### src/rtl/div_sequencer.sv
// div_sequencer: multi-cycle restoring divider controller. One quotient bit is
// resolved per clock in ITER; PREP converts operands to magnitudes and FIXUP
// restores the result signs. The control unit pulses start and waits for done.
//
// Optional feature (compile-time macro DIV_EARLY_EXIT_EN): when
// |dividend| < |divisor| the ITER phase is skipped (quotient 0, remainder =
// dividend). Results are identical with or without it; only latency changes.
//
// Ports:
//   clk, rst_n   clock (rising edge), asynchronous active-low reset
//   start        request, sampled only in IDLE (operands latched with it)
//   is_signed    1 = two's-complement operands, 0 = unsigned
//   dividend     numerator
//   divisor      denominator
//   flush        synchronous abort; back to IDLE, no done, outputs held
//   busy         high while an operation is in flight
//   done         one-cycle pulse; results valid from this cycle on
//   quotient     result, held until the next done
//   remainder    result (sign follows dividend), held until the next done
//   div_by_zero  set with done when the latched divisor was zero
module div_sequencer #(
  parameter int WIDTH = 32
) (
  input  logic             clk,
  input  logic             rst_n,
  input  logic             start,
  input  logic             is_signed,
  input  logic [WIDTH-1:0] dividend,
  input  logic [WIDTH-1:0] divisor,
  input  logic             flush,
  output logic             busy,
  output logic             done,
  output logic [WIDTH-1:0] quotient,
  output logic [WIDTH-1:0] remainder,
  output logic             div_by_zero
);

  localparam int CW = (WIDTH > 1) ? $clog2(WIDTH) : 1;

  typedef enum logic [2:0] {
    S_IDLE,
    S_PREP,
    S_ITER,
    S_FIXUP,
    S_DONE
  } state_t;

  state_t state, state_nxt;

  logic [WIDTH-1:0] dvd_q;     // dividend as latched
  logic [WIDTH-1:0] dvs_q;     // divisor as latched
  logic             sgn_en;    // is_signed as latched
  logic             sign_q;    // quotient must be negated
  logic             sign_r;    // remainder must be negated
  logic             dbz;       // latched divisor was zero
  logic [WIDTH-1:0] dvs_mag;   // |divisor|
  logic [WIDTH-1:0] acc_a;     // dividend shifts out / quotient bits shift in
  logic [WIDTH:0]   acc_p;     // partial remainder, one guard bit for the sign
  logic [CW-1:0]    cnt;

  // Magnitudes of the latched operands. -2^(WIDTH-1) negates to itself, which
  // read as unsigned is exactly the required magnitude.
  logic [WIDTH-1:0] dvd_mag_c, dvs_mag_c;
  logic             dvs_zero, early_c;

  assign dvd_mag_c = (sgn_en && dvd_q[WIDTH-1]) ? (~dvd_q + 1'b1) : dvd_q;
  assign dvs_mag_c = (sgn_en && dvs_q[WIDTH-1]) ? (~dvs_q + 1'b1) : dvs_q;
  assign dvs_zero  = (dvs_q == '0);

`ifdef DIV_EARLY_EXIT_EN
  assign early_c = !dvs_zero && (dvd_mag_c < dvs_mag_c);
`else
  assign early_c = 1'b0;
`endif

  // One restoring step: shift {P,A} left, trial-subtract the divisor. A set
  // guard bit means the trial went negative, so the shifted P is kept.
  logic [WIDTH:0] p_shift, p_trial;
  logic           p_neg;

  assign p_shift = {acc_p[WIDTH-1:0], acc_a[WIDTH-1]};
  assign p_trial = p_shift - {1'b0, dvs_mag};
  assign p_neg   = p_trial[WIDTH];

  // Sign restoration applied in FIXUP.
  logic [WIDTH-1:0] q_fix, r_fix;

  assign q_fix = sign_q ? (~acc_a + 1'b1) : acc_a;
  assign r_fix = sign_r ? (~acc_p[WIDTH-1:0] + 1'b1) : acc_p[WIDTH-1:0];

  // State register
  always_ff @(posedge clk or negedge rst_n) begin
    if (!rst_n) state <= S_IDLE;
    else        state <= state_nxt;
  end

  // Next-state logic; flush overrides every transition.
  always_comb begin
    // NOTE: default assigned first so no path leaves state_nxt unassigned,
    // which would otherwise infer a latch.
    state_nxt = state;
    unique case (state)
      S_IDLE:  if (start) state_nxt = S_PREP;
      S_PREP:  state_nxt = (dvs_zero || early_c) ? S_FIXUP : S_ITER;
      S_ITER:  if (cnt == '0) state_nxt = S_FIXUP;
      S_FIXUP: state_nxt = S_DONE;
      S_DONE:  state_nxt = S_IDLE;
      default: state_nxt = S_IDLE;
    endcase
    if (flush) state_nxt = S_IDLE;
  end

  // Datapath and registered outputs.
  // NOTE: every datapath register is reset as well, so a reset mid-operation
  // leaves no stale accumulator or counter contents behind.
  always_ff @(posedge clk or negedge rst_n) begin
    if (!rst_n) begin
      dvd_q       <= '0;
      dvs_q       <= '0;
      sgn_en      <= 1'b0;
      sign_q      <= 1'b0;
      sign_r      <= 1'b0;
      dbz         <= 1'b0;
      dvs_mag     <= '0;
      acc_a       <= '0;
      acc_p       <= '0;
      cnt         <= '0;
      quotient    <= '0;
      remainder   <= '0;
      div_by_zero <= 1'b0;
      done        <= 1'b0;
      busy        <= 1'b0;
    end else begin
      // busy and done trail the state register by one cycle; flush drops
      // them on the same edge that returns the FSM to IDLE.
      busy <= (state != S_IDLE) && !flush;
      done <= (state == S_DONE) && !flush;

      unique case (state)
        S_IDLE: begin
          if (start && !flush) begin
            dvd_q  <= dividend;
            dvs_q  <= divisor;
            sgn_en <= is_signed;
          end
        end
        S_PREP: begin
          sign_q  <= sgn_en & (dvd_q[WIDTH-1] ^ dvs_q[WIDTH-1]);
          sign_r  <= sgn_en & dvd_q[WIDTH-1];
          dbz     <= dvs_zero;
          dvs_mag <= dvs_mag_c;
          cnt     <= CW'(WIDTH - 1);
          if (early_c) begin
            acc_a <= '0;
            acc_p <= {1'b0, dvd_mag_c};
          end else begin
            acc_a <= dvd_mag_c;
            acc_p <= '0;
          end
        end
        S_ITER: begin
          acc_p <= p_neg ? p_shift : p_trial;
          acc_a <= {acc_a[WIDTH-2:0], ~p_neg};
          cnt   <= cnt - 1'b1;
        end
        S_FIXUP: begin
          if (dbz) begin
            acc_a <= '1;
            acc_p <= {1'b0, dvd_q};
          end else begin
            acc_a <= q_fix;
            acc_p <= {1'b0, r_fix};
          end
        end
        S_DONE: begin
          if (!flush) begin
            quotient    <= acc_a;
            remainder   <= acc_p[WIDTH-1:0];
            div_by_zero <= dbz;
          end
        end
        default: ;
      endcase
    end
  end

endmodule

### config.mk
export PLATFORM = ihp-sg13g2
export DESIGN_NAME = div_sequencer
export DESIGN_NICKNAME = d
export VERILOG_FILES = /design/src/rtl/div_sequencer.sv
export SDC_FILE = /design/constraint.sdc
export NUM_CORES = 1
export LEC_CHECK = 0
export BUFFER_PORTS_ARGS = -buffer_cell sg13g2_buf_2
export CORE_MARGIN = 20
export CORE_UTILIZATION = 50
export CTS_CLUSTER_DIAMETER = 40
export CTS_CLUSTER_SIZE = 6
export DETAILED_ROUTE_END_ITERATION = 10
export PLACE_DENSITY_LB_ADDON = 0.15
export SKIP_CTS_REPAIR_TIMING = 1
export SLEW_MARGIN = 0
export SYNTH_ARGS = -nofsm -noshare
export SYNTH_HDL_FRONTEND = slang
export SYNTH_SLANG_ARGS = --single-unit
### constraint.sdc
create_clock -name clk -period 2.83 [get_ports clk]
set_input_delay 0.4245 -clock clk [delete_from_list [all_inputs] [get_ports clk]]
set_output_delay 0.4245 -clock clk [all_outputs]
set_load 0.005 [all_outputs]
# Word-level counts from Yosys, hierarchy flattened

Index checks and enable logic that the tools add are counted.

$add $sub $neg: 6
Eq/ne operators: 8
Muxes and demuxes: 15
Bitwise gates (word level): 9
Reductions and logical operators: 17

Operator list:

| cell                                                                | number |
|---|---|
| 32-bit 2-to-1 mux                                                   | 7 |
| 32-bit one-hot mux with 3 select lines                              | 2 |
| 32-bit by 1-bit adder with 32-bit output (second input constant)    | 4 |
| 32-bit inverter                                                     | 4 |
| 33-bit by 32-bit subtractor with 33-bit output                      | 1 |
| 32-bit zero test                                                    | 1 |
| 3-bit != test (second input constant)                               | 4 |
| 3-bit one-hot mux with 4 select lines                               | 1 |
| 5-bit one-hot mux with 2 select lines                               | 1 |
| 2-bit AND reduction                                                 | 5 |
| 3-bit 2-to-1 mux                                                    | 3 |
| 3-bit by 2-bit == test with 1-bit output (second input constant)    | 2 |
| 3-bit nonzero test                                                  | 2 |
| 1-bit logical AND                                                   | 5 |
| 5-bit zero test                                                     | 1 |
| 5-bit by 1-bit subtractor with 5-bit output (second input constant) | 1 |
| 3-bit by 1-bit == test with 1-bit output (second input constant)    | 1 |
| 3-bit == test (second input constant)                               | 1 |
| 3-bit zero test                                                     | 1 |
| 1-bit bitwise AND                                                   | 2 |
| 1-bit inverter                                                      | 2 |
| 2-bit nonzero test                                                  | 1 |
| 1-bit zero test                                                     | 1 |
| 1-bit 2-to-1 mux                                                    | 1 |
| 1-bit bitwise XOR                                                   | 1 |

Bits in registers: 239
Input bits: 69
Output and inout bits: 67
Logic and storage cells: 71

# Logic depth before layout (Yosys ltp)

Gate-level depths: netlist (run 1).

Depth after elaboration: 5
Mapped depth: 19
Mapped depth without buffers: 12

# Worst setup path before layout (run 1)

OpenSTA, ideal clock, no wires.

Path kind: register to register
Start: register acc_a[1]
End: register acc_a[30]
Library setup time: 121 ps
Data arrival time: 2111 ps
Data required time: 2709 ps
Slack: 599 ps
Cell stages (with the launch flop): 20
Path buffers: 7
Period minus slack after synthesis: 2231 ps
Cell sequence: dfrbpq_1 buf_4 or3_1 buf_4 or4_1 buf_4 nor4_2 buf_2 nand4_1 buf_2 or4_1 buf_4 or3_1 buf_2 nor2_1 nand2b_2 nand3_1 a21oi_1 o21ai_1 nor2b_1

Word-level cells in the longest chain between the ends: 5

RTL lines:

| element                                  | RTL line | RTL |
|---|---|---|
| start, declared                          | 57       | `logic [WIDTH-1:0] acc_a;` |
| start signal, assigned                   | 157      | `acc_a <= dvd_mag_c;` |
| start signal, assigned                   | 163      | `acc_a <= {acc_a[WIDTH-2:0], ~p_neg};` |
| start signal, assigned                   | 171      | `acc_a <= q_fix;` |
| 32-bit inverter                          | 88       | `assign q_fix = sign_q ? (~acc_a + 1'b1) : acc_a;` |
| 32-bit by 1-bit adder with 32-bit output | 88       |  |
| 32-bit 2-to-1 mux                        | 88       |  |
| 32-bit 2-to-1 mux                        | 167      | `if (dbz) begin` |
| 32-bit one-hot mux with 3 select lines   | 139      | `unique case (state)` |

No other way between the ends. The select of a mux whose other input is x is not followed.
A chain may end at the register's enable or synchronous reset.

# Worst setup path in the final report (run 1)

Start: register dvs_mag[12]
End: register acc_p[5]

Word-level cells in the longest chain between the ends: 3

RTL lines:

| element                                        | RTL line | RTL |
|---|---|---|
| start, declared                                | 56       | `logic [WIDTH-1:0] dvs_mag;` |
| start signal, assigned                         | 151      | `dvs_mag <= dvs_mag_c;` |
| 33-bit by 32-bit subtractor with 33-bit output | 82       | `assign p_trial = p_shift - {1'b0, dvs_mag};` |
| 32-bit 2-to-1 mux                              | 162      | `acc_p <= p_neg ? p_shift : p_trial;` |
| 32-bit one-hot mux with 3 select lines         | 139      |  |
| end signal, assigned                           | 162      |  |
| end signal, assigned                           | 169      | `acc_p <= {1'b0, dvd_q};` |
| end signal, assigned                           | 172      | `acc_p <= {1'b0, r_fix};` |
| end, declared                                  | 58       | `logic [WIDTH:0] acc_p;` |

No other way between the ends.

==> flow_results.org, run 1 <==
** Power and ir drop
- Leak Pwr :: 1690 nW
- IR analysis of the VDD net gives a maximum drop of 20.1 mV.
- For this design the ratio of total power to cell area is 503 mW/mm^2.

** Finish
- With fillers left out, the area of the finished cells amounts to 0.0316 mm^2.
- Most common cell after layout, fill and taps aside :: dfrbpq_1
- In the final design database the tool counted 2075 nets.
- Diode count :: 0
- Fill cell instance count of the final layout :: 3086
- Top library cells by usage in the layout, fill and taps aside :: dfrbpq_1, o21ai_1, buf_1
- Cells with a size suffix above 1 make up 13.3% of the layout.
- The area growth from synthesis to layout is 12.2%.

** Worst hold path
- Type of the worst min-delay path :: input port to register
- In this run the most critical hold path is launched from flush.

** Global route
- Remaining global-route overflow :: 0
- The first global-routing pass estimated 94300 um of wire.
- In the global route stage, overall resource usage came out at 10.4%.
- Entering global routing, the biggest net connects 9 pins.
- Initial antenna violation count :: 0
- Number of global-route vias before repair :: 13491

** Detailed routing
- # DRC :: 0
- Summing over every cut layer, the via total after detailed routing is 13256.
- Number of detailed-routing iterations run before antenna repair :: 5
- Vias per std cell :: 6.51
- The detail route stage leaves a number of antenna-violating nets equal to 0.
- The first routing iteration left 730 violations.
- After detailed routing, the average wire length per cell comes to 30.3 um.
- Wires add up to 61800 um.

** Floorplanning
- Across the placement rows, the number of tap cells is 0.
- Row generation in the floorplan step produced 62 rows.
- Total die area :: 0.0769 mm^2
- Die span in x :: 277 um
- Core Region :: 0.0556 mm^2
- Starting utilization of the core area :: 50.7%
- I/O pin count :: 136
- Vertical die dimension :: 277 um

** Placed design
- Count of input and output buffers :: 135
- At the end of routability-driven placement, the weighted congestion stood at 0.527.
- Detailed Place HPWL :: 48700 um
- Once placement finished, the instance area stood at 0.0284 mm^2.
- At the placement stage, the worst setup path has a slack of 0.168 ns.

** Critical path
- The worst register-to-register path begins at dvs_mag[12].
- STA puts the critical path data arrival time at 2.84 ns.
- Data on the critical path is required at its endpoint by 3.02 ns.
- Tracing the worst setup path back leads to its startpoint at dvs_mag[12].
- Worst setup SP type :: register
- Along the worst path, the maximum fanout reaches 8.
- Critical path start-end classification :: register to register
- STA classifies the critical path endpoint as a register.

** CTS
- Clock transition at the register clock pins on the worst setup and hold paths after CTS :: 0.02 ns
- For the worst-skew pair, the clock arrives at the later sink with an insertion delay of 0.33 ns.
- Clock root cell :: buf_8
- Number of buffers added by the clock tree synthesis step :: 63
- TritonCTS clock tree :: done
- The clock passes through at most 3 buffers.
- Level count of the clock H-tree :: 3
- CTS saw 239 sinks.

** Logic synthesis
- Synthesis handed over a netlist of 1865 instances.
- In this run the mean area of a mapped cell was 15.1 um^2.
- Ys flop type :: dfrbpq_1
- Number of synthesized register bits :: 239
- The number of nets handed over by synthesis was 1934.
- Library cells used by synthesis :: 36
- Sequential cell area fraction in the yosys report :: 41.6%
- Post-Synthesis Cell Area :: 0.0282 mm^2
- Synth warnings :: 1

** Timing
- In the post-route analysis, the smallest setup slack over all paths is 0.183 ns.
- The number of max-fanout violations in the final report is 0.
- Slew of the pin with the lowest slew margin :: 0.676 ns
- On the final layout, the worst hold slack is 0.251 ns.
- Endpoints failing setup :: 0
- Max Clk Rate :: 378 MHz
- The worst pin sits at a relative slew slack of 73.0%.
- The count of endpoints failing hold in the final timing report is 0.
- Dividing the final minimum period by the clock period gives 93.5%.
- Clock skew on the completed layout was measured at 0.00917 ns.
- Shortest clock period the worst path allows after layout :: 2.65 ns
- The max-slew violation count is 0.

** Outcome
- The flow ran to the end, and the final reports show no timing, DRC or antenna violations.

** Run
- Max-cap violations in this run came to 0.
flip-flops by register name, indices dropped and copies added, names as in the netlist:
name,flops
acc_a,32
acc_p,32
dvd_q,32
dvs_mag,32
dvs_q,32
quotient,32
remainder,32
cnt,5
state,3
busy,1
dbz,1
div_by_zero,1
done,1
sgn_en,1
sign_q,1
sign_r,1
worst max-delay path: stages (launching register included):
cell	delay (ns)
dfrbpq_1	0.23
nand2b_1	0.15
nand4_1	0.25
nor4_2	0.16
nand3b_1	0.15
nor4_2	0.15
buf_2	0.13
nor2_2	0.06
a221oi_1	0.22
nor2_2	0.11
a221oi_1	0.21
buf_4	0.18
buf_1	0.17
nand3_1	0.13
xor2_1	0.12
o21ai_1	0.10
per-layer routing:
metal   track usage (%)  routed length [um]
Metal2             24.5               30800
Metal3             17.5               28900
Metal4            0.146                1850
Metal5           0.0759                 210
kinds of logic after synthesis:
logic type,count (synthesis),share of synthesized area [%]
buffers and inverters,339,10.1
AO/OA/AOI/OAI,426,14.6
AND/OR/NAND/NOR,627,20.1
flip-flops,239,41.6
XOR/XNOR,121,6.24
multiplexers,113,7.28
final timing paths:
| path | endpoint | slack, ns | depth (start not counted) |
|---|---|---|---|
| worst max register to register | acc_p[5] | 0.18 | 15 |
| worst min-delay path | state[2] | 0.25 | 2 |
| worst max-delay path | acc_p[5] | 0.18 | 15 |
| max in group asynchronous | acc_p[23] | 1.57 | 4 |
| min in group asynchronous | remainder[13] | 0.57 | 2 |
| worst min register to register | quotient[7] | 0.28 | 2 |
where the power goes:
part | internal [mW] | switching [mW]
combinational | 1.96 | 2.54
sequential | 5.91 | 0.803
clock | 3.33 | 1.34
total | 11.2 | 4.68
final cells by class:
type / instances / area [um^2] / share of cell area, %
timing repair buffer: 337 / 2750 / 8.70
sequential: 239 / 11700 / 37.0
inverter: 78 / 425 / 1.34
clock buffer: 73 / 2940 / 9.30
multi-input combinational: 1287 / 13600 / 43.0
clock inverter: 23 / 181 / 0.574
per-stage QoR:
| step | TNS [ns] | util [%] | cells | power, mW |
|---|---|---|---|---|
| after floorplan | 0 | - | 1865 | 10.4 |
| after global placement | 0 | 51.2 | 1936 | 11.1 |
| after detailed placement | 0 | 51.2 | 1936 | 11.2 |
| after CTS | 0 | 56.8 | 2032 | 15.9 |
| after global routing | -0.00488 | 56.9 | 2037 | 16.7 |
| final | 0 | 56.9 | 2037 | 15.9 |
synthesized netlist by cell type, types with 3 or more instances:
| cell | n | area (um^2) |
|---|---|---|
| buf_1 | 193 | 1400 |
| buf_2 | 30 | 272 |
| xor2_1 | 47 | 682 |
| nor2_1 | 112 | 813 |
| and3_1 | 3 | 38.1 |
| xnor2_1 | 74 | 1070 |
| a21oi_1 | 125 | 1130 |
| or4_1 | 10 | 145 |
| inv_1 | 78 | 425 |
| nand2b_1 | 52 | 472 |
| and2_1 | 21 | 191 |
| nand2_1 | 141 | 1020 |
| nor4_1 | 11 | 120 |
| buf_16 | 3 | 136 |
| a22oi_1 | 50 | 542 |
| nand3_1 | 95 | 862 |
| buf_8 | 12 | 283 |
| nand2_2 | 3 | 32.7 |
| a21o_1 | 18 | 229 |
| nor3_2 | 5 | 81.6 |
| mux2_1 | 113 | 2050 |
| and4_1 | 7 | 102 |
| a221oi_1 | 17 | 247 |
| or2_1 | 21 | 191 |
| nand3b_1 | 9 | 114 |
| nor4_2 | 12 | 261 |
| buf_4 | 23 | 334 |
| nand4_1 | 15 | 163 |
| nor3_1 | 63 | 572 |
| nor2b_1 | 29 | 263 |
| dfrbpq_1 | 239 | 11700 |
| o21ai_1 | 214 | 1940 |
| or3_1 | 14 | 178 |
(Power assumes the default switching activity.)
==> run 2, diff against run 1 <==
- ABC_AREA: unset -> 1
==> run 2 against run 1 <==
The run now ends with setup timing unresolved. Utilization rose by 7.2 points. Synthesized cell count decreased by 2.6%. Total power grew 17%. Routed wire length down 13%. Hold slack better by 0.021 ns. Global-route usage fell by 0.98 points. Combinational power up 45%. Critical path type unchanged. Critical endpoint is now acc_a[22]. Highest routed layer unchanged.
==> flow_results.org, run 2 <==
** Worst hold path
- Worst Hold Depth :: 3 (+1)
- Type of the worst min-delay path :: input port to register
- The worst hold path begins at dividend[29].
- Worst Hold Path EP :: dvd_q[29]

** CTS
- The H-tree depth came to 3 (unchanged).
- TritonCTS clock tree :: done
- Number of buffers added by the clock tree synthesis step :: 62 (-1.6%)
- CTS placed an instance of buf_8 at the clock tree root.
- The clock slew seen by the registers of the worst setup and hold paths is 0.02 ns (about the same).
- Buffer levels on the longest clock path :: 3 (unchanged)
- The clock latency at the later pin of the worst-skew pair is 0.33 ns (about the same).
- The number of clock sinks was 239 (unchanged).

** Finish
- Diode count :: 0 (unchanged)
- Layout-stage area growth over the synthesis result :: 25.3%
- The ratio of cells with drive above 1 in the final layout is 19.5% (+6.2 points).
- Leaving out fill and tap cells, the most frequent cells in the layout are buf_1, a21oi_1, nor2_1.
- The cell area after layout came to 0.0325 mm^2 (+2.9%).
- Post-route non-filler standard cell count :: 2317 (+14%)
- The library cell used most frequently in the layout, excluding fill and tap cells, is buf_1.
- Layout Nets :: 2350 (+13%)

** Floorplanning
- The area of the core was 0.0507 mm^2 (-8.7%).
- Total die area :: 0.0718 mm^2 (-6.7%)
- Inserted tap cell count :: 0 (unchanged)
- Placement row count :: 59 (-4.8%)
- The I/O pin count is 136 (unchanged).
- Vertical die dimension :: 268 um (-3.4%)
- Starting utilization of the core area :: 51.2% (+0.50 points)
- The die width was 268 um (-3.4%).

** Placed design
- Count of input and output buffers :: 135 (unchanged)
- The total placed cells including tap cells is 2159 (+12%).
- Detailed Place HPWL :: 41500 um (-15%)
- The routability-driven placement congestion ratio came to 0.511 (-3.0%).
- The post-placement cell area is 0.0283 mm^2 (-0.64%).

** Critical path
- Critical register-to-register path endpoint :: acc_a[22]
- The slack of the worst reg-to-reg path came to -0.30 ns (-0.49 ns).
- In this run the critical register-to-register path is launched from dvd_q[0].
- The path depth of the worst reg2reg path came to 40 (+25).
- By startpoint and endpoint, the worst setup path is classified as register to register.
- Setup crit end kind :: register
- Arrival time worst endpoint :: 3.34 ns (+0.50 ns)
- Worst-path fanout max :: 3 (-5)
- Worst setup SP type :: register
- The worst endpoint required time is 3.03 ns (about the same).
- Worst path max stage delay :: 0.18 ns (-0.07 ns)
- The most numerous cell type found on the critical path is nor2_2.
- Standard cell with the maximum stage delay on the critical path :: dfrbpq_1

** Logic synthesis
- Post-Syn Instances :: 1816 (-2.6%)
- The mean area per synthesized cell was 14.3 um^2 (-5.3%).
- Post-synthesis net count :: 1885 (-2.5%)
- The count of cell types in the netlist is 32 (-11%).
- Number of synthesized register bits :: 239 (unchanged)
- Sequential cell area fraction in the yosys report :: 45.1% (+3.5 points)
- Post-synth top area share :: 45.1% (+3.5 points)
- The synthesized design spends more area on one cell type than any other, namely dfrbpq_1.
- Ys flop type :: dfrbpq_1
- Most frequently used cell type in the post-synthesis netlist :: a21oi_1
- Post-Synthesis Cell Area :: 0.0260 mm^2 (-7.8%)
- The count of warnings emitted by yosys came to 1 (unchanged).
- Most numerous cell types in the synthesized netlist :: a21oi_1, nor2_1, dfrbpq_1
- Top post-synthesis cells by area :: dfrbpq_1, a21oi_1, nor2_1

** Detailed routing
- The number of design-rule violations left by the first detailed-router iteration came to 638 (-13%).
- Number of routed nets with antenna violations :: 0 (unchanged)
- Vias after detailed routing :: 13225 (-0.23%)
- Number of detailed-routing iterations run before antenna repair :: 5 (unchanged)
- The DRC violation count after routing was 0 (unchanged).
- Vias per std cell :: 5.71 (-12%)
- Mean routed wirelength per cell :: 23.2 um (-23%)
- The overall routed net length came to 53800 um (-13%).

** Timing
- Number of hold violations in the final report :: 0 (unchanged)
- Slew of the pin with the lowest slew margin :: 0.669 ns (-0.00676 ns)
- Max Transition Viols Final :: 0 (unchanged)
- The worst slew margin relative to its limit is 73.3% (+0.27 points).
- The slack of the critical path was -0.303 ns (-0.486 ns).
- The part of the cycle the worst path needs is 111% (+17 points).
- Clock Skews :: 0.0117 ns (+0.00253 ns)
- Max Clk Rate :: 319 MHz (-16%)
- Setup repair after global routing could not meet its margin everywhere.
- The number of endpoints failing setup at the final stage was 12 (+12).
- Number of max-fanout violations in the final report :: 0 (unchanged)
- The final critical delay including setup and external delays came to 3.13 ns (+0.486 ns).

** Global route
- The via count of the first global-routing pass is 12841 (-4.8%).
- Pin count of the biggest net entering global routing :: 9 (unchanged)
- The first-pass GRT wire length came to 82100 um (-13%).
- Initial antenna violation count :: 0 (unchanged)
- The overflow left after global routing came to 0 (unchanged).
- The global router's overall resource usage came to 9.40% (-0.98 points).

** Outcome
- Failing checks :: setup timing
- The flow ran to the end, but the final reports show violations.

** Power and ir drop
- The leakage power is 1370 nW (-19%).
- Power density over the cells :: 571 mW/mm^2 (+14%)
- VDD IR max :: 10.2 mV (-49%)

** Run
- Max capacitance violation total :: 0 (unchanged)
==> run 2: cells by family after synthesis <==
kind of cell,Yosys count,synth area share [%]
and+or+nand+nor,670,21.3
AOI/OAI and AO/OA,485,17.4
buffers and inverters,310,9.66
DFF,239,45.1
xor gates and xnor gates,90,5.03
muxes,22,1.54
==> run 2: layout make-up <==
cell class | instances | area (um^2)
Fill cell | 2619 | 18200
Multi-Input combinational cell | 1267 | 12200
Sequential cell | 239 | 11700
Timing Repair Buffer | 505 | 4320
Clock buffer | 72 | 2920
Inverter | 206 | 1210
Clock inverter | 28 | 194
==> run 2: per-stage QoR <==
step	setup TNS (ns)	hold WS [ns]	power, mW	utilization, %	setup slack (ns)
floorplan	-0.0710	0.268	11.4	-	-0.0400
global placement	-0.291	0.278	13.0	55.7	-0.184
detailed placement	-1.51	0.282	13.1	55.7	-0.203
CTS	-2.15	0.239	17.8	61.8	-0.241
global route	-12.88	0.228	19.7	64.1	-0.520
finish	-1.34	0.272	18.6	64.1	-0.303
==> run 2: where the power goes <==
part	internal (mW)	switching, mW
combinational	2.90	3.66
sequential	6.61	0.785
clock	3.30	1.31
==> run 2: critical path: cells and delay by family, from the launching register on <==
| family | cells | cell delay, ns |
|---|---|---|
| AO/OA/AOI/OAI | 1 | 0.06 |
| buffers and inverters | 18 | 1.11 |
| flip-flops | 1 | 0.18 |
| AND/OR/NAND/NOR | 21 | 1.65 |
==> run 2: worst max-delay path by stage <==
stage | startpoint | to | cells past startpoint
after floorplan | acc_a[0] | acc_a[30] | 29
after global placement | dvd_q[0] | acc_a[31] | 36
after detailed placement | dvd_q[0] | acc_a[31] | 36
after CTS | dvd_q[0] | acc_a[31] | 36
after global routing | dvd_q[0] | acc_a[31] | 36
final | dvd_q[0] | acc_a[22] | 40
==> run 2: metal layers <==
metal / global-route usage (%) / up-vias / wire length [um]
Metal1: - / 7146 / -
Metal5: 0 / - / 81
Metal2: 22.7 / 5802 / 28300
Metal4: 0 / 8 / 1740
Metal3: 15.6 / 269 / 23600
==> run 3, diff against run 2 <==
- SKIP_CTS_REPAIR_TIMING: 1 -> unset
==> run 3 against run 2 <==
Cell count rose by 2.6%. Utilization increased by 1.0 points. The flow still finishes with violations (setup timing). Non-clock buffer count increased by 60. Largest cell class unchanged. Total power increased by 0.65%.
==> flow_results.org, run 3 (synthesized netlist as in run 2, its figures left out) <==
** Critical path
- Cell family contributing the most delay on the critical path :: simple AND/OR/NAND/NOR gates
- The stage delay of the slowest cell on the critical path was 0.18 ns (about the same).
- The critical path data arrival time was 3.29 ns (-0.05 ns).
- Worst path bufs/invs :: 9 (-9)
- Setup crit end kind :: register
- The worst endpoint required time was 2.99 ns (-0.04 ns).
- The largest fanout of any net on the critical path was 3 (unchanged).
- Worst setup SP type :: register
- The most numerous cell type found on the critical path is nor2_2.
- Standard cell with the maximum stage delay on the critical path :: dfrbpq_1
- Source of the worst register-to-register timing path :: dvd_q[0]
- The critical path starts at dvd_q[0].
- Critical path start-end classification :: register to register

** Detailed routing
- DRT Wirelength :: 55800 um (+3.7%)
- The Metal4 layer wire length in the routed design was 1950 um (+12%).
- Vias after detailed routing :: 13616 (+3.0%)
- The number of design-rule violations left by the first detailed-router iteration was 833 (+31%).
- The first-pass iteration count of the detailed router came to 4 (-1).
- Number of routed nets with antenna violations :: 0 (unchanged)
- The DRC violation count after routing came to 0 (unchanged).
- Metal2 Wirelength :: 29600 um (+4.5%)
- Total Metal3 wirelength after detailed routing :: 24300 um (+2.6%)
- The routed length per placed instance came to 23.5 um (+1.1%).
- The via-per-instance ratio is 5.73 (+0.36%).

** Floorplanning
- Vertical die dimension :: 268 um (unchanged)
- Placement row count :: 59 (unchanged)
- The area of the core was 0.0507 mm^2 (unchanged).
- Inserted tap cell count :: 0 (unchanged)
- Starting utilization of the core area :: 51.2% (unchanged)
- The overall die area was 0.0718 mm^2 (unchanged).
- I/O pin count :: 136 (unchanged)
- Die span in x :: 268 um (unchanged)

** Outcome
- Failing checks :: setup timing
- Status :: complete, but fails checks

** CTS
- Clock transition at the register clock pins on the worst setup and hold paths after CTS :: 0.02 ns (about the same)
- The clock latency at the later pin of the worst-skew pair is 0.33 ns (about the same).
- TritonCTS clock tree :: done
- Clock sink count :: 239 (unchanged)
- Level count of the clock H-tree :: 3 (unchanged)
- Clock root cell :: buf_8
- Buffer levels on the longest clock path :: 3 (unchanged)
- The number of buffers created by CTS was 62 (unchanged).

** Finish
- Share of post-route cells with drive strength above 1 :: 19.6% (+0.054 points)
- Leaving out fill and tap cells, the most frequent cells in the layout are buf_1, a21oi_1, nor2_1.
- The antenna diode count is 0 (unchanged).
- The total number of nets in the final design was 2410 (+2.6%).
- The count of filler cells inserted in the layout came to 2565 (-2.1%).
- Layout Cell Area excl Fill :: 0.0330 mm^2 (+1.6%)
- Layout-stage area growth over the synthesis result :: 27.3%
- The utilization after layout is 65.1% (+1.0 points).
- The library cell used most frequently in the layout, excluding fill and tap cells, is buf_1.

** Worst hold path
- Hold path startpoint :: dividend[29]
- In this run the worst hold path is classified as input port to register.

** Power and ir drop
- The portion of total power attributed to combinational logic was 35.7% (+0.4 points).
- The share of total power in the clock network came to 24.7% (about the same).
- The power density over the cells is 566 mW/mm^2 (-0.90%).
- Leak Pwr :: 1350 nW (-1.5%)
- The net switching power is 5.84 mW (+1.4%).
- The share of total power consumed by net switching was 31.2% (+0.23 points).
- Internal power component :: 12.9 mW (+0.31%)
- Relative contribution of sequential cells to total power :: 39.6% (-0.2 points)
- VDD IR max :: 10.3 mV (+0.27%)

** Timing
- Slew of the pin with the lowest slew margin :: 0.652 ns (-0.0176 ns)
- The final setup skew came to 0.0109 ns (-0.000808 ns).
- Worst rel slew slack :: 74.0% (+0.70 points)
- The number of max-fanout violations in the final report came to 0 (unchanged).
- The count of endpoints failing hold in the final timing report was 0 (unchanged).
- The slack of the critical path is -0.300 ns (+0.00308 ns).
- Max Transition Viols Final :: 0 (unchanged)
- Fin crit share :: 111% (about the same)
- RSZ-0062 raised after global routing :: true
- Endpoints failing setup :: 11 (-1)
- Max Clk Rate :: 320 MHz (about the same)
- The final critical delay including setup and external delays is 3.13 ns (-0.00308 ns).

** Global route
- The first-pass GRT wire length is 86700 um (+5.6%).
- Number of global-route vias before repair :: 13501 (+5.1%)
- The pin count of the biggest net entering global routing came to 9 (unchanged).
- Remaining global-route overflow :: 0 (unchanged)
- The global router's overall resource usage was 9.94% (+0.54 points).
- Initial antenna violation count :: 0 (unchanged)

** Placed design
- Weighted congestion reported at the end of routability-driven placement :: 0.511 (unchanged)
- The post-placement worst setup slack came to -0.203 ns (unchanged).
- Detailed Place HPWL :: 41500 um (unchanged)
- Count of input and output buffers :: 135 (unchanged)
- Cell area reported after detailed placement :: 0.0283 mm^2 (unchanged)

** Run
- The reported max-cap violation count is 0 (unchanged).
## run 3: cell count changes in the layout (fill, tap and decap cells not counted), moves of 3 or more
cell	before	now
buf_2	152	155
a21oi_2	30	33
buf_1	338	394
a21oi_1	261	258
## run 3: routing by layer
metal	share of wire (%)	track usage, %	vias up
Metal5	0	0	-
Metal3	44	16.0	314
Metal4	3.5	0.448	0
Metal1	-	-	7273
Metal2	53	24.2	6029
## run 3: what timing repair did
| action | in CTS | in global routing |
|---|---|---|
| setup endpoints to repair | 34 | 54 |
| setup buffers | 135 | 46 |
| gates cloned | 0 | 0 |
| hold buffers | 0 | 0 |
| gates resized for setup | 27 | 131 |
| pin swaps | 27 | 69 |
## run 3: final timing paths
path,endpoint,slack (ns),depth (start not counted)
max in group asynchronous,acc_p[1],1.61,5
max,acc_a[31],-0.30,37
min in group asynchronous,remainder[24],0.34,1
min,dvd_q[29],0.27,3
min reg2reg,quotient[7],0.28,2
max reg2reg,acc_a[31],-0.30,37
## run 3: cell type report
class	count	area [um^2]	share of cell area [%]
multi-input cells	1267	12200	37.1
flip-flops and latches	239	11700	35.5
repair buffers	565	4760	14.4
clock buffers	72	2920	8.83
inverters	206	1210	3.66
clock inverters	28	194	0.587
## run 3: power groups by stage
stage	sequential [mW]	clock [mW]	combinational [mW]
floorplan	7.17	0	4.24
global placement	7.36	0	5.63
detailed placement	7.40	0	5.74
CTS	7.39	4.64	5.85
global route	7.54	4.80	7.42
finish	7.41	4.62	6.67
## run 3: worst min-delay path, stage by stage
cell	delay [ns]
buf_2	0.05
nor2_1	0.03
a21oi_1	0.04
## run 3: per-stage QoR
step                      cells  setup TNS (ns)  hold WS [ns]  power, mW
after floorplan            1816         -0.0710         0.268       11.4
after global placement     2159          -0.291         0.278       13.0
after detailed placement   2159           -1.51         0.282       13.1
after CTS                  2391          -0.992         0.239       17.9
after global routing       2377          -11.32         0.228       19.8
final                      2377           -1.35         0.271       18.7
